The PDK used here is IHP SG13G2 with a modified .lib file: the timing, capacitance and power values were changed, while the .lef, .gds and wire RC files are unchanged. All results below are for the modified .lib, and differ from what the original PDK gives.

### config.mk
export PLATFORM = ihp-sg13g2
export DESIGN_NAME = ice40_io_sequencer
export DESIGN_NICKNAME = d
export VERILOG_FILES = /design/src/rtl/ice40_io_sequencer.sv
export SDC_FILE = /design/constraint.sdc
export NUM_CORES = 1
export LEC_CHECK = 0
export BUFFER_PORTS_ARGS = -buffer_cell sg13g2_buf_2
export CORE_UTILIZATION = 30
export DETAILED_ROUTE_END_ITERATION = 8
export LIB_FILES = /design/modified/sg13g2_stdcell_typ_1p20V_25C.lib
export PLACE_DENSITY = 0.59
export SYNTH_ARGS = -nofsm -noshare
export SYNTH_HDL_FRONTEND = slang
export SYNTH_SLANG_ARGS = --single-unit
### constraint.sdc
create_clock -name clk -period 1.3 [get_ports clk]
set_input_delay 0.065 -clock clk [delete_from_list [all_inputs] [get_ports clk]]
set_output_delay 0.065 -clock clk [all_outputs]
set_load 0.02 [all_outputs]
### src/rtl/ice40_io_sequencer.sv
// Sequences UART rx bytes into a flat operand for an XLS computation and
// streams the flat result back out byte by byte, gating the host with CTS.
//
// state       | meaning
// COLLECT     | gathering rx bytes into flat_input, host may send
// ISSUE       | flat_input_valid high, waiting for the computation to accept
// WAIT_RESULT | flat_output_ready high, waiting for the result
// TRANSMIT    | streaming result bytes to UART tx, LSB byte first
module ice40_io_sequencer #(
  parameter int InputBytes  = 1,
  parameter int OutputBytes = 4
) (
  input  logic                     clk,
  input  logic                     rst_n,
  input  logic [7:0]               rx_byte,
  input  logic                     rx_byte_valid,
  output logic                     rx_byte_done,
  output logic [8*InputBytes-1:0]  flat_input,
  output logic                     flat_input_valid,
  input  logic                     flat_input_ready,
  input  logic [8*OutputBytes-1:0] flat_output,
  input  logic                     flat_output_valid,
  output logic                     flat_output_ready,
  output logic [7:0]               tx_byte,
  output logic                     tx_byte_valid,
  input  logic                     tx_byte_ready,
  output logic                     clear_to_send_out_n,
  output logic                     overrun
);

  localparam int RxCntW = (InputBytes > 1) ? $clog2(InputBytes) : 1;
  localparam int TxCntW = (OutputBytes > 1) ? $clog2(OutputBytes) : 1;
  localparam logic [RxCntW-1:0] RxLast = RxCntW'(InputBytes - 1);
  localparam logic [TxCntW-1:0] TxLast = TxCntW'(OutputBytes - 1);

  typedef enum logic [1:0] {COLLECT, ISSUE, WAIT_RESULT, TRANSMIT} state_e;

  state_e                   state_q, state_d;
  logic [RxCntW-1:0]        rx_count_q, rx_count_d;
  logic [TxCntW-1:0]        tx_count_q, tx_count_d, tx_count_inc;
  logic [8*InputBytes-1:0]  flat_input_q, flat_input_d;
  logic [8*OutputBytes-1:0] result_q, result_d;
  logic                     flat_input_valid_q, flat_input_valid_d;
  logic                     flat_output_ready_q, flat_output_ready_d;
  logic [7:0]               tx_byte_q, tx_byte_d;
  logic                     tx_byte_valid_q, tx_byte_valid_d;
  logic                     rx_byte_done_q, rx_byte_done_d;
  logic                     overrun_q, overrun_d;
  logic                     cts_n_q, cts_n_d;

  always_ff @(posedge clk or negedge rst_n) begin
    if (!rst_n) begin
      state_q             <= COLLECT;
      rx_count_q          <= '0;
      tx_count_q          <= '0;
      flat_input_q        <= '0;
      result_q            <= '0;
      flat_input_valid_q  <= 1'b0;
      flat_output_ready_q <= 1'b0;
      tx_byte_q           <= '0;
      tx_byte_valid_q     <= 1'b0;
      rx_byte_done_q      <= 1'b0;
      overrun_q           <= 1'b0;
      cts_n_q             <= 1'b0;
    end else begin
      state_q             <= state_d;
      rx_count_q          <= rx_count_d;
      tx_count_q          <= tx_count_d;
      flat_input_q        <= flat_input_d;
      result_q            <= result_d;
      flat_input_valid_q  <= flat_input_valid_d;
      flat_output_ready_q <= flat_output_ready_d;
      tx_byte_q           <= tx_byte_d;
      tx_byte_valid_q     <= tx_byte_valid_d;
      rx_byte_done_q      <= rx_byte_done_d;
      overrun_q           <= overrun_d;
      cts_n_q             <= cts_n_d;
    end
  end

  always_comb begin
    state_d             = state_q;
    rx_count_d          = rx_count_q;
    tx_count_d          = tx_count_q;
    tx_count_inc        = tx_count_q + 1'b1;
    flat_input_d        = flat_input_q;
    result_d            = result_q;
    flat_input_valid_d  = flat_input_valid_q;
    flat_output_ready_d = flat_output_ready_q;
    tx_byte_d           = tx_byte_q;
    tx_byte_valid_d     = tx_byte_valid_q;
    rx_byte_done_d      = 1'b0;
    overrun_d           = overrun_q;
    cts_n_d             = cts_n_q;

    // Bytes arriving outside COLLECT are dropped but remembered.
    if (rx_byte_valid && (state_q != COLLECT)) begin
      overrun_d = 1'b1;
    end

    unique case (state_q)
      COLLECT: begin
        if (rx_byte_valid) begin
          flat_input_d[{rx_count_q, 3'b000} +: 8] = rx_byte;
          rx_byte_done_d = 1'b1;
          if (rx_count_q == RxLast) begin
            rx_count_d         = '0;
            state_d            = ISSUE;
            flat_input_valid_d = 1'b1;
            cts_n_d            = 1'b1;
          end else begin
            rx_count_d = rx_count_q + 1'b1;
          end
        end
      end
      ISSUE: begin
        if (flat_input_valid_q && flat_input_ready) begin
          flat_input_valid_d  = 1'b0;
          flat_output_ready_d = 1'b1;
          state_d             = WAIT_RESULT;
        end
      end
      WAIT_RESULT: begin
        if (flat_output_ready_q && flat_output_valid) begin
          result_d            = flat_output;
          flat_output_ready_d = 1'b0;
          tx_count_d          = '0;
          tx_byte_d           = flat_output[7:0];
          tx_byte_valid_d     = 1'b1;
          state_d             = TRANSMIT;
        end
      end
      TRANSMIT: begin
        if (tx_byte_valid_q && tx_byte_ready) begin
          if (tx_count_q == TxLast) begin
            tx_count_d      = '0;
            tx_byte_valid_d = 1'b0;
            cts_n_d         = 1'b0;
            state_d         = COLLECT;
          end else begin
            tx_count_d = tx_count_inc;
            tx_byte_d  = result_q[{tx_count_inc, 3'b000} +: 8];
          end
        end
      end
      default: state_d = COLLECT;
    endcase
  end

  assign rx_byte_done        = rx_byte_done_q;
  assign flat_input          = flat_input_q;
  assign flat_input_valid    = flat_input_valid_q;
  assign flat_output_ready   = flat_output_ready_q;
  assign tx_byte             = tx_byte_q;
  assign tx_byte_valid       = tx_byte_valid_q;
  assign clear_to_send_out_n = cts_n_q;
  assign overrun             = overrun_q;

endmodule

### ihp-sg13g2_excerpts/config.mk
# Excerpt of ihp-sg13g2/config.mk
# The design's config.mk overrides what is set with ?=.
export DONT_USE_CELLS += \
sg13g2_lgcp_1 \
sg13g2_sighold \
sg13g2_slgcp_1 \
sg13g2_dfrbp_2
export MIN_ROUTING_LAYER    ?= Metal2
export MAX_ROUTING_LAYER    ?= Metal5
### ihp-sg13g2_excerpts/tech.lef
# Excerpt of ihp-sg13g2/lef/sg13g2_tech.lef
LAYER Metal2
  TYPE ROUTING ;
  DIRECTION VERTICAL ;
  PITCH 0.48 ;
  WIDTH 0.20 ;
END Metal2
LAYER Metal3
  TYPE ROUTING ;
  DIRECTION HORIZONTAL ;
  PITCH 0.42 ;
  WIDTH 0.20 ;
END Metal3
LAYER Metal4
  TYPE ROUTING ;
  DIRECTION VERTICAL ;
  PITCH 0.48 ;
  WIDTH 0.20 ;
END Metal4
LAYER Metal5
  TYPE ROUTING ;
  DIRECTION HORIZONTAL ;
  PITCH 0.42 ;
  WIDTH 0.20 ;
END Metal5
# Excerpt of ihp-sg13g2/lef/sg13g2_stdcell.lef
SITE CoreSite
  CLASS CORE ;
  SIZE 0.48 BY 3.78 ;
END CoreSite
### ihp-sg13g2_excerpts/setRC.tcl
# Excerpt of ihp-sg13g2/setRC.tcl
# kohm/um and pF/um, for estimates until the routed wires are extracted.
set_layer_rc -layer Metal2 -resistance 2.53519E-03 -capacitance 1.69121E-04
set_layer_rc -layer Metal3 -resistance 1.54329E-03 -capacitance 1.82832E-04
set_layer_rc -layer Metal4 -resistance 6.31424E-04 -capacitance 1.66454E-04
set_layer_rc -layer Metal5 -resistance 6.84051E-04 -capacitance 8.57431E-05
set_wire_rc -signal -resistance 2.07259E-03 -capacitance 1.73072E-04
set_wire_rc -clock -resistance 2.48603E-03 -capacitance 1.44812E-04
### ihp-sg13g2_excerpts/modified/cells.lib
/* modified .lib: these are not the original PDK's values */
/* Excerpt of the modified library that the flow read. Cells: for some kinds of gate, the type with
   the most instances after synthesis of run 1. It also covers part of the worst setup path after
   synthesis of run 1. Delay tables are given for some arcs of that path, cut to the rows and
   columns near its slews and loads. Where several tables fit an arc's edges, the slowest sets its
   delay; tables that set no delay on this path are left out. Further tables are examples, with
   their first few index points only. Everything else is left out. */
/* /design/modified/sg13g2_stdcell_typ_1p20V_25C.lib (modified) */
library (sg13g2_stdcell_typ_1p20V_25C) {
  delay_model : table_lookup;
  capacitive_load_unit (1,pf);
  leakage_power_unit : "1pW";
  time_unit : "1ns";
  voltage_unit : "1V";
  input_threshold_pct_fall : 50;
  input_threshold_pct_rise : 50;
  nom_voltage : 1.2;
  output_threshold_pct_fall : 50;
  output_threshold_pct_rise : 50;
  slew_lower_threshold_pct_fall : 20;
  slew_lower_threshold_pct_rise : 20;
  slew_upper_threshold_pct_fall : 80;
  slew_upper_threshold_pct_rise : 80;
  power_lut_template (POWER_7x7ds1) {
    variable_1 : input_transition_time;
    variable_2 : total_output_net_capacitance;
  }
  lu_table_template (TIMING_DELAY_7x7ds1) {
    variable_1 : input_net_transition;
    variable_2 : total_output_net_capacitance;
  }
  power_lut_template (passive_POWER_7x1ds1) {
    variable_1 : input_transition_time;
  }
  cell (sg13g2_a21oi_1) {
    area : 9.072;
    cell_leakage_power : 105.319;
    pin (Y) {
      direction : "output";
      function : "!((A1*A2)+B1)";
      max_capacitance : 0.3;
      timing () {
        related_pin : "A1";
        timing_sense : negative_unate;
        timing_type : combinational;
        cell_rise (TIMING_DELAY_7x7ds1) {
          index_1 ("0.0186, 0.0966, 0.174");
          index_2 ("0.001, 0.0234, 0.039");
          values ( \
            "0.0576995, 0.219805, 0.330545", \
            "0.0893568, 0.259729, 0.370991", \
            "0.106686, 0.293296, 0.405974" \
          );
        }
      }
    }
    pin (A1) {
      direction : "input";
      capacitance : 0.00253169;
    }
    pin (A2) {
      direction : "input";
      capacitance : 0.00256157;
    }
    pin (B1) {
      direction : "input";
      capacitance : 0.00241776;
    }
  }
  cell (sg13g2_and3_1) {
    area : 12.7008;
    cell_leakage_power : 186.261;
    pin (X) {
      direction : "output";
      function : "(A*B*C)";
      max_capacitance : 0.3;
      timing () {
        related_pin : "A";
        timing_sense : positive_unate;
        timing_type : combinational;
        cell_rise (TIMING_DELAY_7x7ds1) {
          index_1 ("0.0186, 0.0966, 0.174");
          index_2 ("0.001, 0.0234, 0.039");
          values ( \
            "0.0988904, 0.182059, 0.230418", \
            "0.13387, 0.2176, 0.266276", \
            "0.159334, 0.244752, 0.293453" \
          );
        }
      }
    }
    pin (A) {
      direction : "input";
      capacitance : 0.00278929;
    }
    pin (B) {
      direction : "input";
      capacitance : 0.00276585;
    }
    pin (C) {
      direction : "input";
      capacitance : 0.00277473;
    }
  }
  cell (sg13g2_buf_16) {
    area : 45.36;
    pin (X) {
      direction : "output";
      function : "A";
      max_capacitance : 4.8;
      timing () {
        related_pin : "A";
        timing_sense : positive_unate;
        timing_type : combinational;
        cell_rise (TIMING_DELAY_7x7ds1) {
          index_1 ("0.0186, 0.0966, 0.174");
          index_2 ("0.001, 0.3744");
          values ( \
            "0.0559696, 0.129942", \
            "0.09361, 0.168776", \
            "0.118026, 0.195208" \
          );
        }
      }
    }
    pin (A) {
      direction : "input";
      capacitance : 0.0168794;
    }
  }
  cell (sg13g2_buf_2) {
    area : 9.072;
    cell_leakage_power : 205.146;
    pin (X) {
      direction : "output";
      function : "A";
      max_capacitance : 0.6;
    }
    pin (A) {
      direction : "input";
      capacitance : 0.00259307;
    }
  }
  cell (sg13g2_buf_8) {
    area : 23.5872;
    pin (X) {
      direction : "output";
      function : "A";
      max_capacitance : 2.4;
      timing () {
        related_pin : "A";
        timing_sense : positive_unate;
        timing_type : combinational;
        cell_rise (TIMING_DELAY_7x7ds1) {
          index_1 ("0.0966, 0.174, 0.3294");
          index_2 ("0.001, 0.1872");
          values ( \
            "0.0936785, 0.167695", \
            "0.118276, 0.194256", \
            "0.153844, 0.234287" \
          );
        }
      }
    }
    pin (A) {
      direction : "input";
      capacitance : 0.00848012;
    }
  }
  cell (sg13g2_dfrbpq_1) {
    area : 48.9888;
    cell_leakage_power : 872.982;
    pin (Q) {
      direction : "output";
      function : "IQ";
      max_capacitance : 0.3;
      timing () {
        related_pin : "CLK";
        timing_sense : non_unate;
        timing_type : rising_edge;
        cell_rise (TIMING_DELAY_7x7ds1) {
          index_1 ("0.0186, 0.0966");
          index_2 ("0.001, 0.0234");
          values ( \
            "0.134428, 0.190538", \
            "0.166739, 0.223344" \
          );
        }
      }
    }
    pin (CLK) {
      direction : "input";
      capacitance : 0.00232653;
      internal_power () {
        rise_power (passive_POWER_7x1ds1) {
          index_1 ("0.0186, 0.0966, 0.174");
          values ( \
            "0.00894791, 0.00863501, 0.00865639" \
          );
        }
      }
    }
    pin (D) {
      direction : "input";
      capacitance : 0.00119248;
    }
    pin (RESET_B) {
      direction : "input";
      capacitance : 0.00427279;
    }
    ff (IQ,IQN) {
      clear : "RESET_B'";
      clocked_on : "CLK";
      next_state : "D";
    }
  }
  cell (sg13g2_inv_1) {
    area : 5.4432;
    cell_leakage_power : 89.4645;
    pin (Y) {
      direction : "output";
      function : "!(A)";
      max_capacitance : 0.3;
      timing () {
        related_pin : "A";
        timing_sense : negative_unate;
        timing_type : combinational;
        cell_rise (TIMING_DELAY_7x7ds1) {
          index_1 ("0.0186, 0.0966");
          index_2 ("0.001, 0.0234, 0.039");
          values ( \
            "0.0211816, 0.0874438, 0.131981", \
            "0.0410284, 0.1312, 0.177512" \
          );
        }
      }
    }
    pin (A) {
      direction : "input";
      capacitance : 0.00272408;
    }
  }
  cell (sg13g2_mux2_1) {
    area : 18.144;
    cell_leakage_power : 298.07;
    pin (X) {
      direction : "output";
      function : "(!S*A0)+(S*A1)";
      max_capacitance : 0.3;
      timing () {
        related_pin : "S";
        timing_sense : negative_unate;
        timing_type : combinational;
        when : "(A0 * !A1)";
        cell_fall (TIMING_DELAY_7x7ds1) {
          index_1 ("0.0186, 0.0966");
          index_2 ("0.001, 0.0234, 0.039");
          values ( \
            "0.149696, 0.221059, 0.260076", \
            "0.185751, 0.257037, 0.296186" \
          );
        }
      }
      internal_power () {
        related_pin : "S";
        rise_power (POWER_7x7ds1) {
          index_1 ("0.0186, 0.0966");
          index_2 ("0.001, 0.0234, 0.039");
          values ( \
            "0.00862293, 0.0089845, 0.00901063", \
            "0.00853616, 0.00887939, 0.00893487" \
          );
        }
      }
    }
    pin (A0) {
      direction : "input";
      capacitance : 0.00255811;
    }
    pin (A1) {
      direction : "input";
      capacitance : 0.00265384;
    }
    pin (S) {
      direction : "input";
      capacitance : 0.00464629;
    }
  }
  cell (sg13g2_nand3_1) {
    area : 9.072;
    cell_leakage_power : 76.7226;
    pin (Y) {
      direction : "output";
      function : "!(A*B*C)";
      max_capacitance : 0.3;
      timing () {
        related_pin : "A";
        timing_sense : negative_unate;
        timing_type : combinational;
        cell_fall (TIMING_DELAY_7x7ds1) {
          index_1 ("0.0186, 0.0966, 0.174");
          index_2 ("0.001, 0.0234");
          values ( \
            "0.03119, 0.127973", \
            "0.0492886, 0.154128", \
            "0.0607996, 0.179154" \
          );
        }
      }
    }
    pin (A) {
      direction : "input";
      capacitance : 0.00325414;
    }
    pin (B) {
      direction : "input";
      capacitance : 0.00340072;
    }
    pin (C) {
      direction : "input";
      capacitance : 0.00336646;
    }
  }
  cell (sg13g2_nor2_2) {
    area : 10.8864;
    pin (Y) {
      direction : "output";
      function : "!(A+B)";
      max_capacitance : 0.3;
      timing () {
        related_pin : "B";
        timing_sense : negative_unate;
        timing_type : combinational;
        cell_rise (TIMING_DELAY_7x7ds1) {
          index_1 ("0.0186, 0.0966");
          index_2 ("0.039, 0.0648");
          values ( \
            "0.153673, 0.232947", \
            "0.190721, 0.270549" \
          );
        }
      }
    }
    pin (A) {
      direction : "input";
      capacitance : 0.00626759;
    }
    pin (B) {
      direction : "input";
      capacitance : 0.00605267;
    }
  }
  cell (sg13g2_nor2b_1) {
    area : 9.072;
    cell_leakage_power : 155.007;
    pin (Y) {
      direction : "output";
      function : "!(A+!B_N)";
      max_capacitance : 0.3;
    }
    pin (A) {
      direction : "input";
      capacitance : 0.00315736;
    }
    pin (B_N) {
      direction : "input";
      capacitance : 0.0024472;
    }
  }
  cell (sg13g2_o21ai_1) {
    area : 9.072;
    cell_leakage_power : 149.435;
    pin (Y) {
      direction : "output";
      function : "!((A1+A2)*B1)";
      max_capacitance : 0.3;
      timing () {
        related_pin : "A1";
        timing_sense : negative_unate;
        timing_type : combinational;
        cell_rise (TIMING_DELAY_7x7ds1) {
          index_1 ("0.0186, 0.0966");
          index_2 ("0.001, 0.0234, 0.039");
          values ( \
            "0.0688467, 0.230336, 0.340914", \
            "0.0982087, 0.263713, 0.374582" \
          );
        }
      }
      internal_power () {
        related_pin : "B1";
        rise_power (POWER_7x7ds1) {
          index_1 ("0.0186, 0.0966, 0.174");
          index_2 ("0.001, 0.0234");
          values ( \
            "0.00200232, 0.00260952", \
            "0.00182099, 0.00233046", \
            "0.0019963, 0.00215943" \
          );
        }
      }
    }
    pin (A1) {
      direction : "input";
      capacitance : 0.00364127;
    }
    pin (A2) {
      direction : "input";
      capacitance : 0.00360785;
    }
    pin (B1) {
      direction : "input";
      capacitance : 0.0034664;
    }
  }
  cell (sg13g2_or2_1) {
    area : 9.072;
    cell_leakage_power : 151.661;
    pin (X) {
      direction : "output";
      function : "(A+B)";
      max_capacitance : 0.3;
      timing () {
        related_pin : "A";
        timing_sense : positive_unate;
        timing_type : combinational;
        cell_rise (TIMING_DELAY_7x7ds1) {
          index_1 ("0.0186, 0.0966");
          index_2 ("0.001, 0.0234, 0.039");
          values ( \
            "0.040584, 0.0880855, 0.119357", \
            "0.0673419, 0.11522, 0.14653" \
          );
        }
      }
    }
    pin (A) {
      direction : "input";
      capacitance : 0.00288844;
    }
    pin (B) {
      direction : "input";
      capacitance : 0.00268763;
    }
  }
}
Results with the modified .lib:
Use of the excerpt's cells after synthesis of run 1

Cells by type:

| cell             | number | area (um^2) |
|---|---|---|
| dfrbpq_1         | 58     | 2,841.4 |
| mux2_1           | 54     | 979.8 |
| o21ai_1          | 15     | 136.1 |
| a21oi_1          | 12     | 108.9 |
| nor2b_1          | 10     | 90.7 |
| inv_1            | 8      | 43.5 |
| buf_2            | 7      | 63.5 |
| nand3_1          | 5      | 45.4 |
| buf_8            | 3      | 70.8 |
| or2_1            | 2      | 18.1 |
| buf_16           | 1      | 45.4 |
| and3_1           | 1      | 12.7 |
| nor2_2           | 1      | 10.9 |
| other types (11) | 30     | 335.2 |
| all cells        | 207    | 4,802.3 |

Slew, load and delay along the worst setup path after synthesis of run 1

OpenSTA, ideal clock, no wires.

Kind: register to register
Clock arrival at the launching flip-flop: 0.0000 ns

Arcs:

| cell     | arc      | edges        | slew at the input (ns) | fanout | load capacitance (pF) | arc delay (ns) | arrival at the output (ns) |
|---|---|---|---|---|---|---|---|
| dfrbpq_1 | CLK to Q | rise to rise | 0.0000                 | 2      | 0.0200                | 0.1742         | 0.1742 |
| buf_16   | A to X   | rise to rise | 0.0774                 | 10     | 0.0362                | 0.0914         | 0.2656 |
| nand3_1  | A to Y   | rise to fall | 0.0256                 | 3      | 0.0111                | 0.0767         | 0.3422 |
| nor2_2   | B to Y   | fall to rise | 0.0875                 | 6      | 0.0399                | 0.1892         | 0.5314 |
| buf_8    | A to X   | rise to rise | 0.1934                 | 10     | 0.0469                | 0.1416         | 0.6730 |
| mux2_1   | S to X   | rise to fall | 0.0438                 | 1      | 0.0012                | 0.1620         | 0.8350 |

Arrival: 0.8350 ns
Required time: 1.1949 ns
Setup slack: 0.3598 ns

Results with the modified .lib:
==> results of run 1 <==
-- kinds of logic after synthesis --
family	after synthesis	synth area share, %
buffers and inverters	21	5.10
AND/OR/NAND/NOR	32	6.23
AO/OA/AOI/OAI	39	7.85
multiplexers	57	21.6
flip-flops	58	59.2
-- worst max-delay path, delay by kind of cell (launching register included) --
family | cells | cell delay, ns
and+or+nand+nor | 2 | 0.29
muxes | 1 | 0.23
DFF | 1 | 0.23
buffers and inverters | 1 | 0.26
-- state kept, by name, indices dropped and copies added, names as in the netlist --
signal / count
result_q: 32
flat_input: 8
tx_byte: 8
state_q: 2
tx_count_q: 2
clear_to_send_out_n: 1
flat_input_valid: 1
flat_output_ready: 1
overrun: 1
rx_byte_done: 1
tx_byte_valid: 1
-- cells in the mapped netlist --
cell type	number
nand4_1	1
o21ai_1	15
a21o_1	1
nand2b_1	2
nand2_1	3
nand3b_1	3
buf_2	7
a22oi_1	11
nand3_1	5
a21oi_1	12
nand2_2	1
buf_1	1
buf_8	3
nor2_1	3
mux2_2	3
dfrbpq_1	58
inv_1	8
nor2_2	1
and3_1	1
buf_4	1
mux2_1	54
or2_1	2
nor2b_1	10
buf_16	1
-- worst paths after layout --
kind                                             end  depth (start not counted)                   start
max reg2reg                  result_q[8]$_DFFE_PN0P_                          4  state_q[1]$_DFFE_PN0P_
min in group asynchronous    result_q[0]$_DFFE_PN0P_                          2                   rst_n
min                        tx_count_q[0]$_DFFE_PN0P_                          4           tx_byte_ready
min reg2reg                      overrun$_DFFE_PN0P_                          1     overrun$_DFFE_PN0P_
max                          result_q[8]$_DFFE_PN0P_                          4  state_q[1]$_DFFE_PN0P_
max in group asynchronous        overrun$_DFFE_PN0P_                          4                   rst_n
-- placed cells by master (no fill, tap or decap), types with 3 or more instances in the layout --
cell and n:
a21oi_1 12, a22oi_1 11, buf_1 18, buf_2 79
buf_8 16, dfrbpq_1 58, dlygate4sd3_1 44, inv_1 8
mux2_1 54, mux2_2 3, nand2_1 3, nand3_1 5
nand3b_1 3, nor2_1 3, nor2b_1 10, o21ai_1 15
-- final cells by class --
cell class	instances	area, um2	area share, %
clock buffers	23	446	6.80
inverters	8	43.5	0.664
multi-input cells	128	1720	26.2
flip-flops and latches	58	2840	43.3
repair buffers	135	1510	23.0
-- per-stage QoR --
stage	std cells	area, um2
2_1_floorplan	207	4800
3_3_place_gp	285	5390
3_5_place_dp	285	5390
4_1_cts	352	6560
5_1_grt	352	6560
6_report	352	6560
-- timing repair --
action / CTS / global route
hold buffers: 44 / 0
endpoints found under the hold margin: 51 / 0
gates resized for setup: 0 / 0
-- power by group --
part           switching [W]  internal, W
clock               0.000483      0.00116
sequential          0.000195      0.00257
combinational       0.000531     0.000660
-- routing by layer --
metal	routed length, um	GRT usage [%]
Metal5	0	0
Metal4	70	0
Metal3	4400	8.45
Metal2	5120	12.7
==> results.py, run 1 <==
metrics = {
    "run_status": {
        "status": "complete, but fails checks",
        "violations": "fanout limit",
    },
    "power": {
        "finalPower_w": 0.00561,
        "p_leak_nw": 727,
        "power_density_nw_per_um2": 855,
        "ir_drop_mv": 8.40,
    },
    "synthesis": {
        "ys_types": 24,
        "ys_seq_elements": 58,
        "synth_area_um2": 4800,
        "synthDominantCellAreaShare_pct": 59.2,
        "yosys_warnings": 1,
        "syn_area_per_cell_um2": 23.2,
        "synthTopCellsByArea": "dfrbpq_1 59%, mux2_1 20%, o21ai_1 2.8%",
        "yosysSeqAreaShare_pct": 59.2,
        "netlist_instances": 207,
        "synth_top_area_cell": "dfrbpq_1",
        "synth_fp_nets": 253,
    },
    "clock_network": {
        "cts_sinks": 58,
        "clk_path_buf_depth": 2,
        "cts_inserted_buffers": 17,
        "clk_pin_slew_ns": 0.03,
        "cts_setup_buffers": 0,
        "root_buffer": "buf_4",
        "htree_levels": 4,
        "clock_latency_ns": 0.33,
        "cts_tree": "built",
    },
    "sta": {
        "finalSetupViolations": 0,
        "slew_headroom_pct": 90.8,
        "tightest_slew_ns": 0.232,
        "drv_slew": 0,
        "clock.fmax_mhz": 898,
        "holdWs_ns": 0.0119,
        "fin_skew_ns": 0.00342,
        "setup_tns_ns": 0,
        "finalCritPeriodShare_pct": 85.6,
        "worst_slack_ns": 0.187,
        "fin_crit_ns": 1.11,
        "drv_fanout": 1,
        "rsz0062_at_grt": "no",
        "hold_viol": 0,
    },
    "worst_setup_path": {
        "path_cells": "nand3_1 > nor2_2 > buf_1 > mux2_1",
        "cp.arrival_ns": 1.34,
        "crit_fanout": 8,
        "cp-end-kind": "flop",
        "worst_setup_path_start_kind": "flop",
        "reg2reg_slack_ns": 0.19,
        "critPathSlowestCell": "buf_1",
        "path_class": "flop to flop",
        "worstPathRequired_ns": 1.52,
        "slowest_delay_ns": 0.26,
    },
    "layout": {
        "num_antenna_cells": 0,
        "finish.utilization_pct": 41.7,
        "area_growth_pct": 36.6,
        "nets": 394,
        "fill_cells": 942,
        "drive_gt1_share_pct": 28.7,
    },
    "job": {
        "max-cap-violations": 0,
    },
    "floorplan": {
        "taps": 0,
        "io_pins": 68,
        "coreArea_um2": 15700,
        "dieArea_um2": 26100,
        "die_h_um": 162,
        "die_x_um": 162,
        "rows": 33,
        "start_util_pct": 30.5,
    },
    "global_route": {
        "grt_antenna_before_repair": 0,
        "grt_pass1_vias": 2216,
        "grt_start_max_net_pins": 17,
        "grt_pass1_wl_um": 14700,
        "track_usage_pct": 5.17,
        "overflow": 0,
    },
    "routing": {
        "num_vias": 2001,
        "drt_iter0_markers": 73,
        "viasPerCell": 5.68,
        "wl_per_cell_um": 27.2,
        "finalWirelength_um": 9580,
        "drt_pass1_iterations": 4,
        "ant_nets": 0,
        "drc": 0,
    },
    "place": {
        "dp_hpwl_um": 7040,
        "numPortBuffers": 67,
        "globalplace.congestion": 0.486,
        "pre_cts_slack_ns": 0.204,
    },
    "min_path": {
        "hold_class": "input port to flop",
    },
}
(Power assumes the default switching activity.)
==> run 2, diff against run 1 <==
ABC_AREA = 1   (was unset)
PLACE_DENSITY = 0.58   (was 0.59)
Results with the modified .lib:
==> run 2 against run 1 <==
Effect of this change: the flow still finishes with violations (fanout limit); final cell count up 39%; power up 17%; synthesized cell count up 63%; critical path type unchanged.
==> results.py, run 2 <==
metrics = {
    "power": {
        "swShare_pct": 27.4,
        "internal_power_w": 0.00476,
        "seq_power_share_pct": 47.9,
        "combPwrFrac_pct": 26.9,
        "p_clk_share_pct": 25.2,
        "power_density_nw_per_um2": 940,
        "p_leak_nw": 759,
        "power_switching_w": 0.00180,
        "ir_drop_mv": 7.25,
    },
    "run_status": {
        "violations": "fanout limit",
        "status": "complete, but fails checks",
    },
    "routing": {
        "num_vias": 2485,
        "ant_nets": 0,
        "viasPerCell": 5.06,
        "finalWirelength_um": 10500,
        "drt_pass1_iterations": 4,
        "wl_per_cell_um": 21.4,
        "drc": 0,
        "drt_iter0_markers": 95,
    },
    "global_route": {
        "grt_pass1_wl_um": 16700,
        "grt_antenna_before_repair": 0,
        "grt_start_max_net_pins": 17,
        "track_usage_pct": 5.34,
        "grt_pass1_vias": 2723,
        "overflow": 0,
    },
    "place": {
        "dpl_cell_area_um2": 5820,
        "pre_cts_slack_ns": 0.308,
        "numPortBuffers": 67,
        "globalplace.congestion": 0.493,
        "dp_hpwl_um": 8120,
    },
    "layout": {
        "regMostFlops": "result_q",
        "mostFrequentLayoutCell": "nand2_1",
        "num_antenna_cells": 0,
        "final_cell_mix": "105 x nand2_1, 74 x buf_2, 58 x dfrbpq_1",
        "area_growth_pct": 35.0,
        "largest_reg_flops": 32,
        "drive_gt1_share_pct": 20.8,
        "fill_cells": 1064,
        "final_cell_area_um2": 6980,
        "nets": 533,
    },
    "synthesis": {
        "synth_top_area_cell": "dfrbpq_1",
        "synthTopCellsByCount": "105 x nand2_1, 58 x dfrbpq_1, 55 x inv_1, 36 x o21ai_1, 35 x nand3_1",
        "ys_types": 18,
        "yosys_warnings": 1,
        "synthTopCellsByArea": "dfrbpq_1 55%, nand2_1 15%, o21ai_1 6.3%",
        "synthDominantCellAreaShare_pct": 54.9,
        "ys.flop_type": "dfrbpq_1",
        "ys_seq_elements": 58,
        "synth_fp_nets": 383,
        "yosysSeqAreaShare_pct": 54.9,
        "synth_most_common_cell": "nand2_1",
        "synth_area_um2": 5170,
        "syn_area_per_cell_um2": 15.3,
        "netlist_instances": 337,
    },
    "clock_network": {
        "cts_inserted_buffers": 17,
        "clk_pin_slew_ns": 0.03,
        "cts_tree": "built",
        "clk_path_buf_depth": 2,
        "cts_setup_buffers": 0,
        "htree_levels": 4,
        "cts_sinks": 58,
        "root_buffer": "buf_4",
        "clock_latency_ns": 0.33,
    },
    "worst_setup_path": {
        "cp-end-kind": "flop",
        "path_cells": "inv_2 > nand2_1 > inv_2 > nand2_2 > buf_1 > buf_1 > nand2_1 > o21ai_1",
        "slowest_delay_ns": 0.22,
        "endpoint": "result_q[20]$_DFFE_PN0P_",
        "worst_setup_path_startpoint": "state_q[0]$_DFFE_PN0P_",
        "critPathSlowestCell": "dfrbpq_1",
        "crit_cells": 8,
        "crit_fanout": 8,
        "reg2reg_depth": 8,
        "worstPathRequired_ns": 1.51,
        "cp.arrival_ns": 1.21,
        "reg2reg_slack_ns": 0.30,
        "worst_setup_path_start_kind": "flop",
        "crit_family": "buffers and inverters",
        "cp.buffers_inverters": 4,
        "path_class": "flop to flop",
        "rr_startpoint": "state_q[0]$_DFFE_PN0P_",
        "r2r-end": "result_q[20]$_DFFE_PN0P_",
    },
    "sta": {
        "drv_fanout": 1,
        "fin_skew_ns": 0.00413,
        "finalCritPeriodShare_pct": 77.2,
        "setup_tns_ns": 0,
        "worst_slack_ns": 0.296,
        "tightest_slew_ns": 0.206,
        "clock.fmax_mhz": 996,
        "hold_viol": 0,
        "rsz0062_at_grt": "no",
        "finalSetupViolations": 0,
        "fin_crit_ns": 1.00,
        "slew_headroom_pct": 91.8,
        "drv_slew": 0,
    },
    "min_path": {
        "hold_class": "input port to flop",
    },
    "job": {
        "max-cap-violations": 0,
    },
    "floorplan": {
        "start_util_pct": 30.8,
        "dieArea_um2": 27700,
        "io_pins": 68,
        "taps": 0,
        "coreArea_um2": 16800,
        "rows": 34,
        "die_h_um": 166,
        "die_x_um": 166,
    },
}
==> run 2: cells by family after synthesis <==
kind of cell	synth area share (%)
flops	54.9
simple gates	25.4
compound gates	6.56
buf+inv	10.3
mux	2.81
==> run 2: layer usage <==
layer / vias to the layer above / share of wire (%) / routed length [um] / GRT usage (%)
Metal5: - / 0 / 0 / 0
Metal1: 1404 / - / - / -
Metal3: 25 / 43 / 4490 / 8.45
Metal2: 1056 / 56 / 5870 / 13.3
Metal4: 0 / 1.4 / 144 / 0.180
==> run 2: metrics by stage <==
stage | utilization [%] | power (W) | hold slack [ns] | instances
after floorplan | - | 0.00427 | 0.148 | 337
after global placement | 34.7 | 0.00482 | 0.223 | 424
after detailed placement | 34.7 | 0.00485 | 0.222 | 424
after CTS | 41.6 | 0.00662 | 0.0313 | 491
after global routing | 41.6 | 0.00695 | 0.0512 | 491
final | 41.6 | 0.00656 | 0.0426 | 491
==> run 2: power groups by stage <==
stage               Sequential, W  Combinational [W]  Clock (W)
floorplan                 0.00322            0.00105          0
global placement          0.00316            0.00166          0
detailed placement        0.00316            0.00169          0
CTS                       0.00315            0.00179    0.00167
global route              0.00322            0.00198    0.00175
finish                    0.00314            0.00177    0.00165
==> run 2: worst min path at each step <==
stage                     slack, ns  cells after the start                         endpoint                start
after floorplan                0.15                      0  clear_to_send_out_n$_DFFE_PN0P_                rst_n
after global placement         0.22                      1              overrun$_DFFE_PN0P_  overrun$_DFFE_PN0P_
after detailed placement       0.22                      1              overrun$_DFFE_PN0P_  overrun$_DFFE_PN0P_
after CTS                      0.03                      6  clear_to_send_out_n$_DFFE_PN0P_        tx_byte_ready
after global routing           0.05                      6  clear_to_send_out_n$_DFFE_PN0P_        tx_byte_ready
final                          0.04                      6  clear_to_send_out_n$_DFFE_PN0P_        tx_byte_ready
==> run 2: repair_timing <==
action,CTS,global route
hold buffers,44,0
hold endpoints to repair,51,0
gates resized for setup,0,0
==> run 2: area by class of cell <==
cell class              instances  area [um2]  share of cell area [%]
repair buffers                144        1570                    22.5
clock buffers                  23         446                    6.39
multi-input cells             207        1800                    25.7
flip-flops and latches         58        2840                    40.7
inverters                      59         328                    4.70
==> run 2: tightest hold or removal path: cells and delay by family <==
family	cells	cell delay [ns]
AOI/OAI and AO/OA	1	0.06
buffers and inverters	2	0.12
and+or+nand+nor	3	0.09
==> run 3, diff against run 2 <==
ABC_AREA = 0   (was 1)
PLACE_DENSITY = 0.61   (was 0.58)
clock period = 0.9 ns   (was 1.3 ns; I/O delays follow)
Results with the modified .lib:
==> run 3 against run 2 <==
Effect of this change: the run still ends with fanout limit unresolved; power is 29% higher; count of clock-buffer cells in the layout rose by 8; combinational power grew 9.6%; sequential share of layout area rose by 0.32 points; wire length shrank 8.4%; design area shrank 0.60%; clock skew is 0.0028 ns higher; first-iteration DRC count shrank 20%; clock power grew 52%; register-to-register slack got worse by 0.27 ns; critical endpoint is now tx_byte[6]$_DFFE_PN0P_; largest power group unchanged; highest routed layer unchanged.
==> results.py, run 3 (synthesis gave the netlist of run 1 again) <==
metrics = {
    "run_status": {
        "status": "complete, but fails checks",
        "violations": "fanout limit",
    },
    "sta": {
        "fin_crit_ns": 0.873,
        "holdWs_ns": 0.229,
        "setup_tns_ns": 0,
        "rsz0062_at_grt": "yes",
        "slew_headroom_pct": 92.6,
        "drv_slew": 0,
        "drv_fanout": 1,
        "hold_viol": 0,
        "tightest_slew_ns": 0.186,
        "finalCritPeriodShare_pct": 97.0,
        "clock.fmax_mhz": 1150,
        "finalSetupViolations": 0,
        "fin_skew_ns": 0.00689,
    },
    "clock_network": {
        "root_buffer": "buf_4",
        "cts_inserted_buffers": 17,
        "clk_path_buf_depth": 2,
        "clk_pin_slew_ns": 0.03,
        "cts_sinks": 58,
        "clock_latency_ns": 0.33,
        "cts_tree": "built",
        "htree_levels": 4,
    },
    "routing": {
        "drc": 0,
        "wl_per_cell_um": 25.8,
        "finalWirelength_um": 9630,
        "drt_iter0_markers": 76,
        "num_vias": 2049,
        "ant_nets": 0,
        "drt_pass1_iterations": 4,
        "viasPerCell": 5.49,
    },
    "global_route": {
        "grt_antenna_before_repair": 0,
        "overflow": 0,
        "grt_start_max_net_pins": 17,
        "grt_pass1_wl_um": 14900,
        "track_usage_pct": 5.15,
        "grt_pass1_vias": 2293,
    },
    "worst_setup_path": {
        "slowest_delay_ns": 0.19,
        "reg2reg_depth": 5,
        "path_cells": "buf_8 > mux2_1 > a22oi_1 > o21ai_1 > mux2_1",
        "worstPathRequired_ns": 1.12,
        "critPathSlowestCell": "dfrbpq_2",
        "cp.arrival_ns": 1.09,
        "worst_setup_path_start_kind": "flop",
        "reg2reg_slack_ns": 0.03,
        "path_class": "flop to flop",
        "cp-end-kind": "flop",
        "rr_startpoint": "tx_count_q[1]$_DFFE_PN0P_",
        "crit_fanout": 6,
        "worst_setup_path_startpoint": "tx_count_q[1]$_DFFE_PN0P_",
        "r2r-end": "tx_byte[6]$_DFFE_PN0P_",
        "endpoint": "tx_byte[6]$_DFFE_PN0P_",
        "crit_path_frequent_cell": "mux2_1",
    },
    "floorplan": {
        "io_pins": 68,
        "rows": 33,
        "coreArea_um2": 15700,
        "die_h_um": 162,
        "start_util_pct": 30.5,
        "die_x_um": 162,
        "taps": 0,
        "dieArea_um2": 26100,
    },
    "power": {
        "power_density_nw_per_um2": 1220,
        "p_leak_nw": 712,
        "internal_power_w": 0.00665,
        "power_switching_w": 0.00180,
        "p_clk_share_pct": 29.8,
        "swShare_pct": 21.3,
        "combPwrFrac_pct": 22.9,
        "ir_drop_mv": 17.8,
        "seq_power_share_pct": 47.3,
    },
    "layout": {
        "num_antenna_cells": 0,
        "nets": 407,
        "seqCellArea_um2": 2850,
        "largest_reg_flops": 32,
        "fill_cells": 913,
        "drive_gt1_share_pct": 33.5,
        "final_cell_mix": "82 x buf_2, 55 x dfrbpq_1, 54 x mux2_1",
        "multi_input_area_um2": 1740,
        "regMostFlops": "result_q",
        "area_growth_pct": 44.5,
        "mostFrequentLayoutCell": "buf_2",
    },
    "place": {
        "globalplace.congestion": 0.472,
        "dp_hpwl_um": 7190,
        "numPortBuffers": 67,
    },
    "min_path": {
        "hold_class": "flop to flop",
    },
    "job": {
        "max-cap-violations": 0,
    },
}
-- run 3: cell type report --
class                   count  area share [%]
clock buffers              31            7.27
flip-flops and latches     58            41.0
repair buffers            148            26.0
inverters                   8           0.628
multi-input cells         128            25.1
-- run 3: metrics by stage --
stage | cells | worst slack [ns] | area, um2 | util [%] | total power, W
after floorplan | 207 | -0.0171 | 4810 | - | 0.00500
after global placement | 294 | 0.0132 | 5640 | 35.8 | 0.00579
after detailed placement | 294 | -0.0400 | 5640 | 35.8 | 0.00582
after CTS | 370 | 0.00318 | 6890 | 43.7 | 0.00850
after global routing | 373 | -0.0118 | 6940 | 44.1 | 0.00889
final | 373 | 0.0274 | 6940 | 44.1 | 0.00845
-- run 3: power by group through the flow --
stage,Sequential (W),Clock [W],Combinational [W]
after floorplan,0.00411,0,0.000890
after global placement,0.00402,0,0.00177
after detailed placement,0.00404,0,0.00178
after CTS,0.00401,0.00256,0.00193
after global routing,0.00408,0.00270,0.00211
final,0.00400,0.00251,0.00194
-- run 3: worst min-delay path by stage --
stage,slack [ns],from,end,cells after the start
after CTS,0.23,overrun$_DFFE_PN0P_,overrun$_DFFE_PN0P_,1
final,0.23,overrun$_DFFE_PN0P_,overrun$_DFFE_PN0P_,1
after detailed placement,0.22,overrun$_DFFE_PN0P_,overrun$_DFFE_PN0P_,1
after global placement,0.22,overrun$_DFFE_PN0P_,overrun$_DFFE_PN0P_,1
after floorplan,0.13,rst_n,clear_to_send_out_n$_DFFE_PN0P_,0
after global routing,0.24,rx_byte[7],flat_input[7]$_DFFE_PN0P_,3
-- run 3: critical path: cells and delay by family (launching register included) --
family                 cells  cell delay [ns]
muxes                      2             0.31
DFF                        1             0.19
AOI/OAI and AO/OA          2             0.18
buffers and inverters      1             0.09
-- run 3: what timing repair did --
item / 4_1_cts / 5_1_grt
setup endpoints to repair: 1 / 15
hold buffers: 45 / 0
gates resized for setup: 1 / 8
pin swaps: 0 / 4
endpoints found under the hold margin: 48 / 0
setup buffers: 0 / 3
-- run 3: per-layer routing --
metal | routed length (um) | GRT usage [%] | share of wire [%] | vias to the layer above
Metal4 | 115 | 0.104 | 1.2 | 0
Metal5 | 0 | 0 | 0 | -
Metal1 | - | - | - | 1106
Metal2 | 5180 | 12.2 | 54 | 918
Metal3 | 4330 | 8.64 | 45 | 25
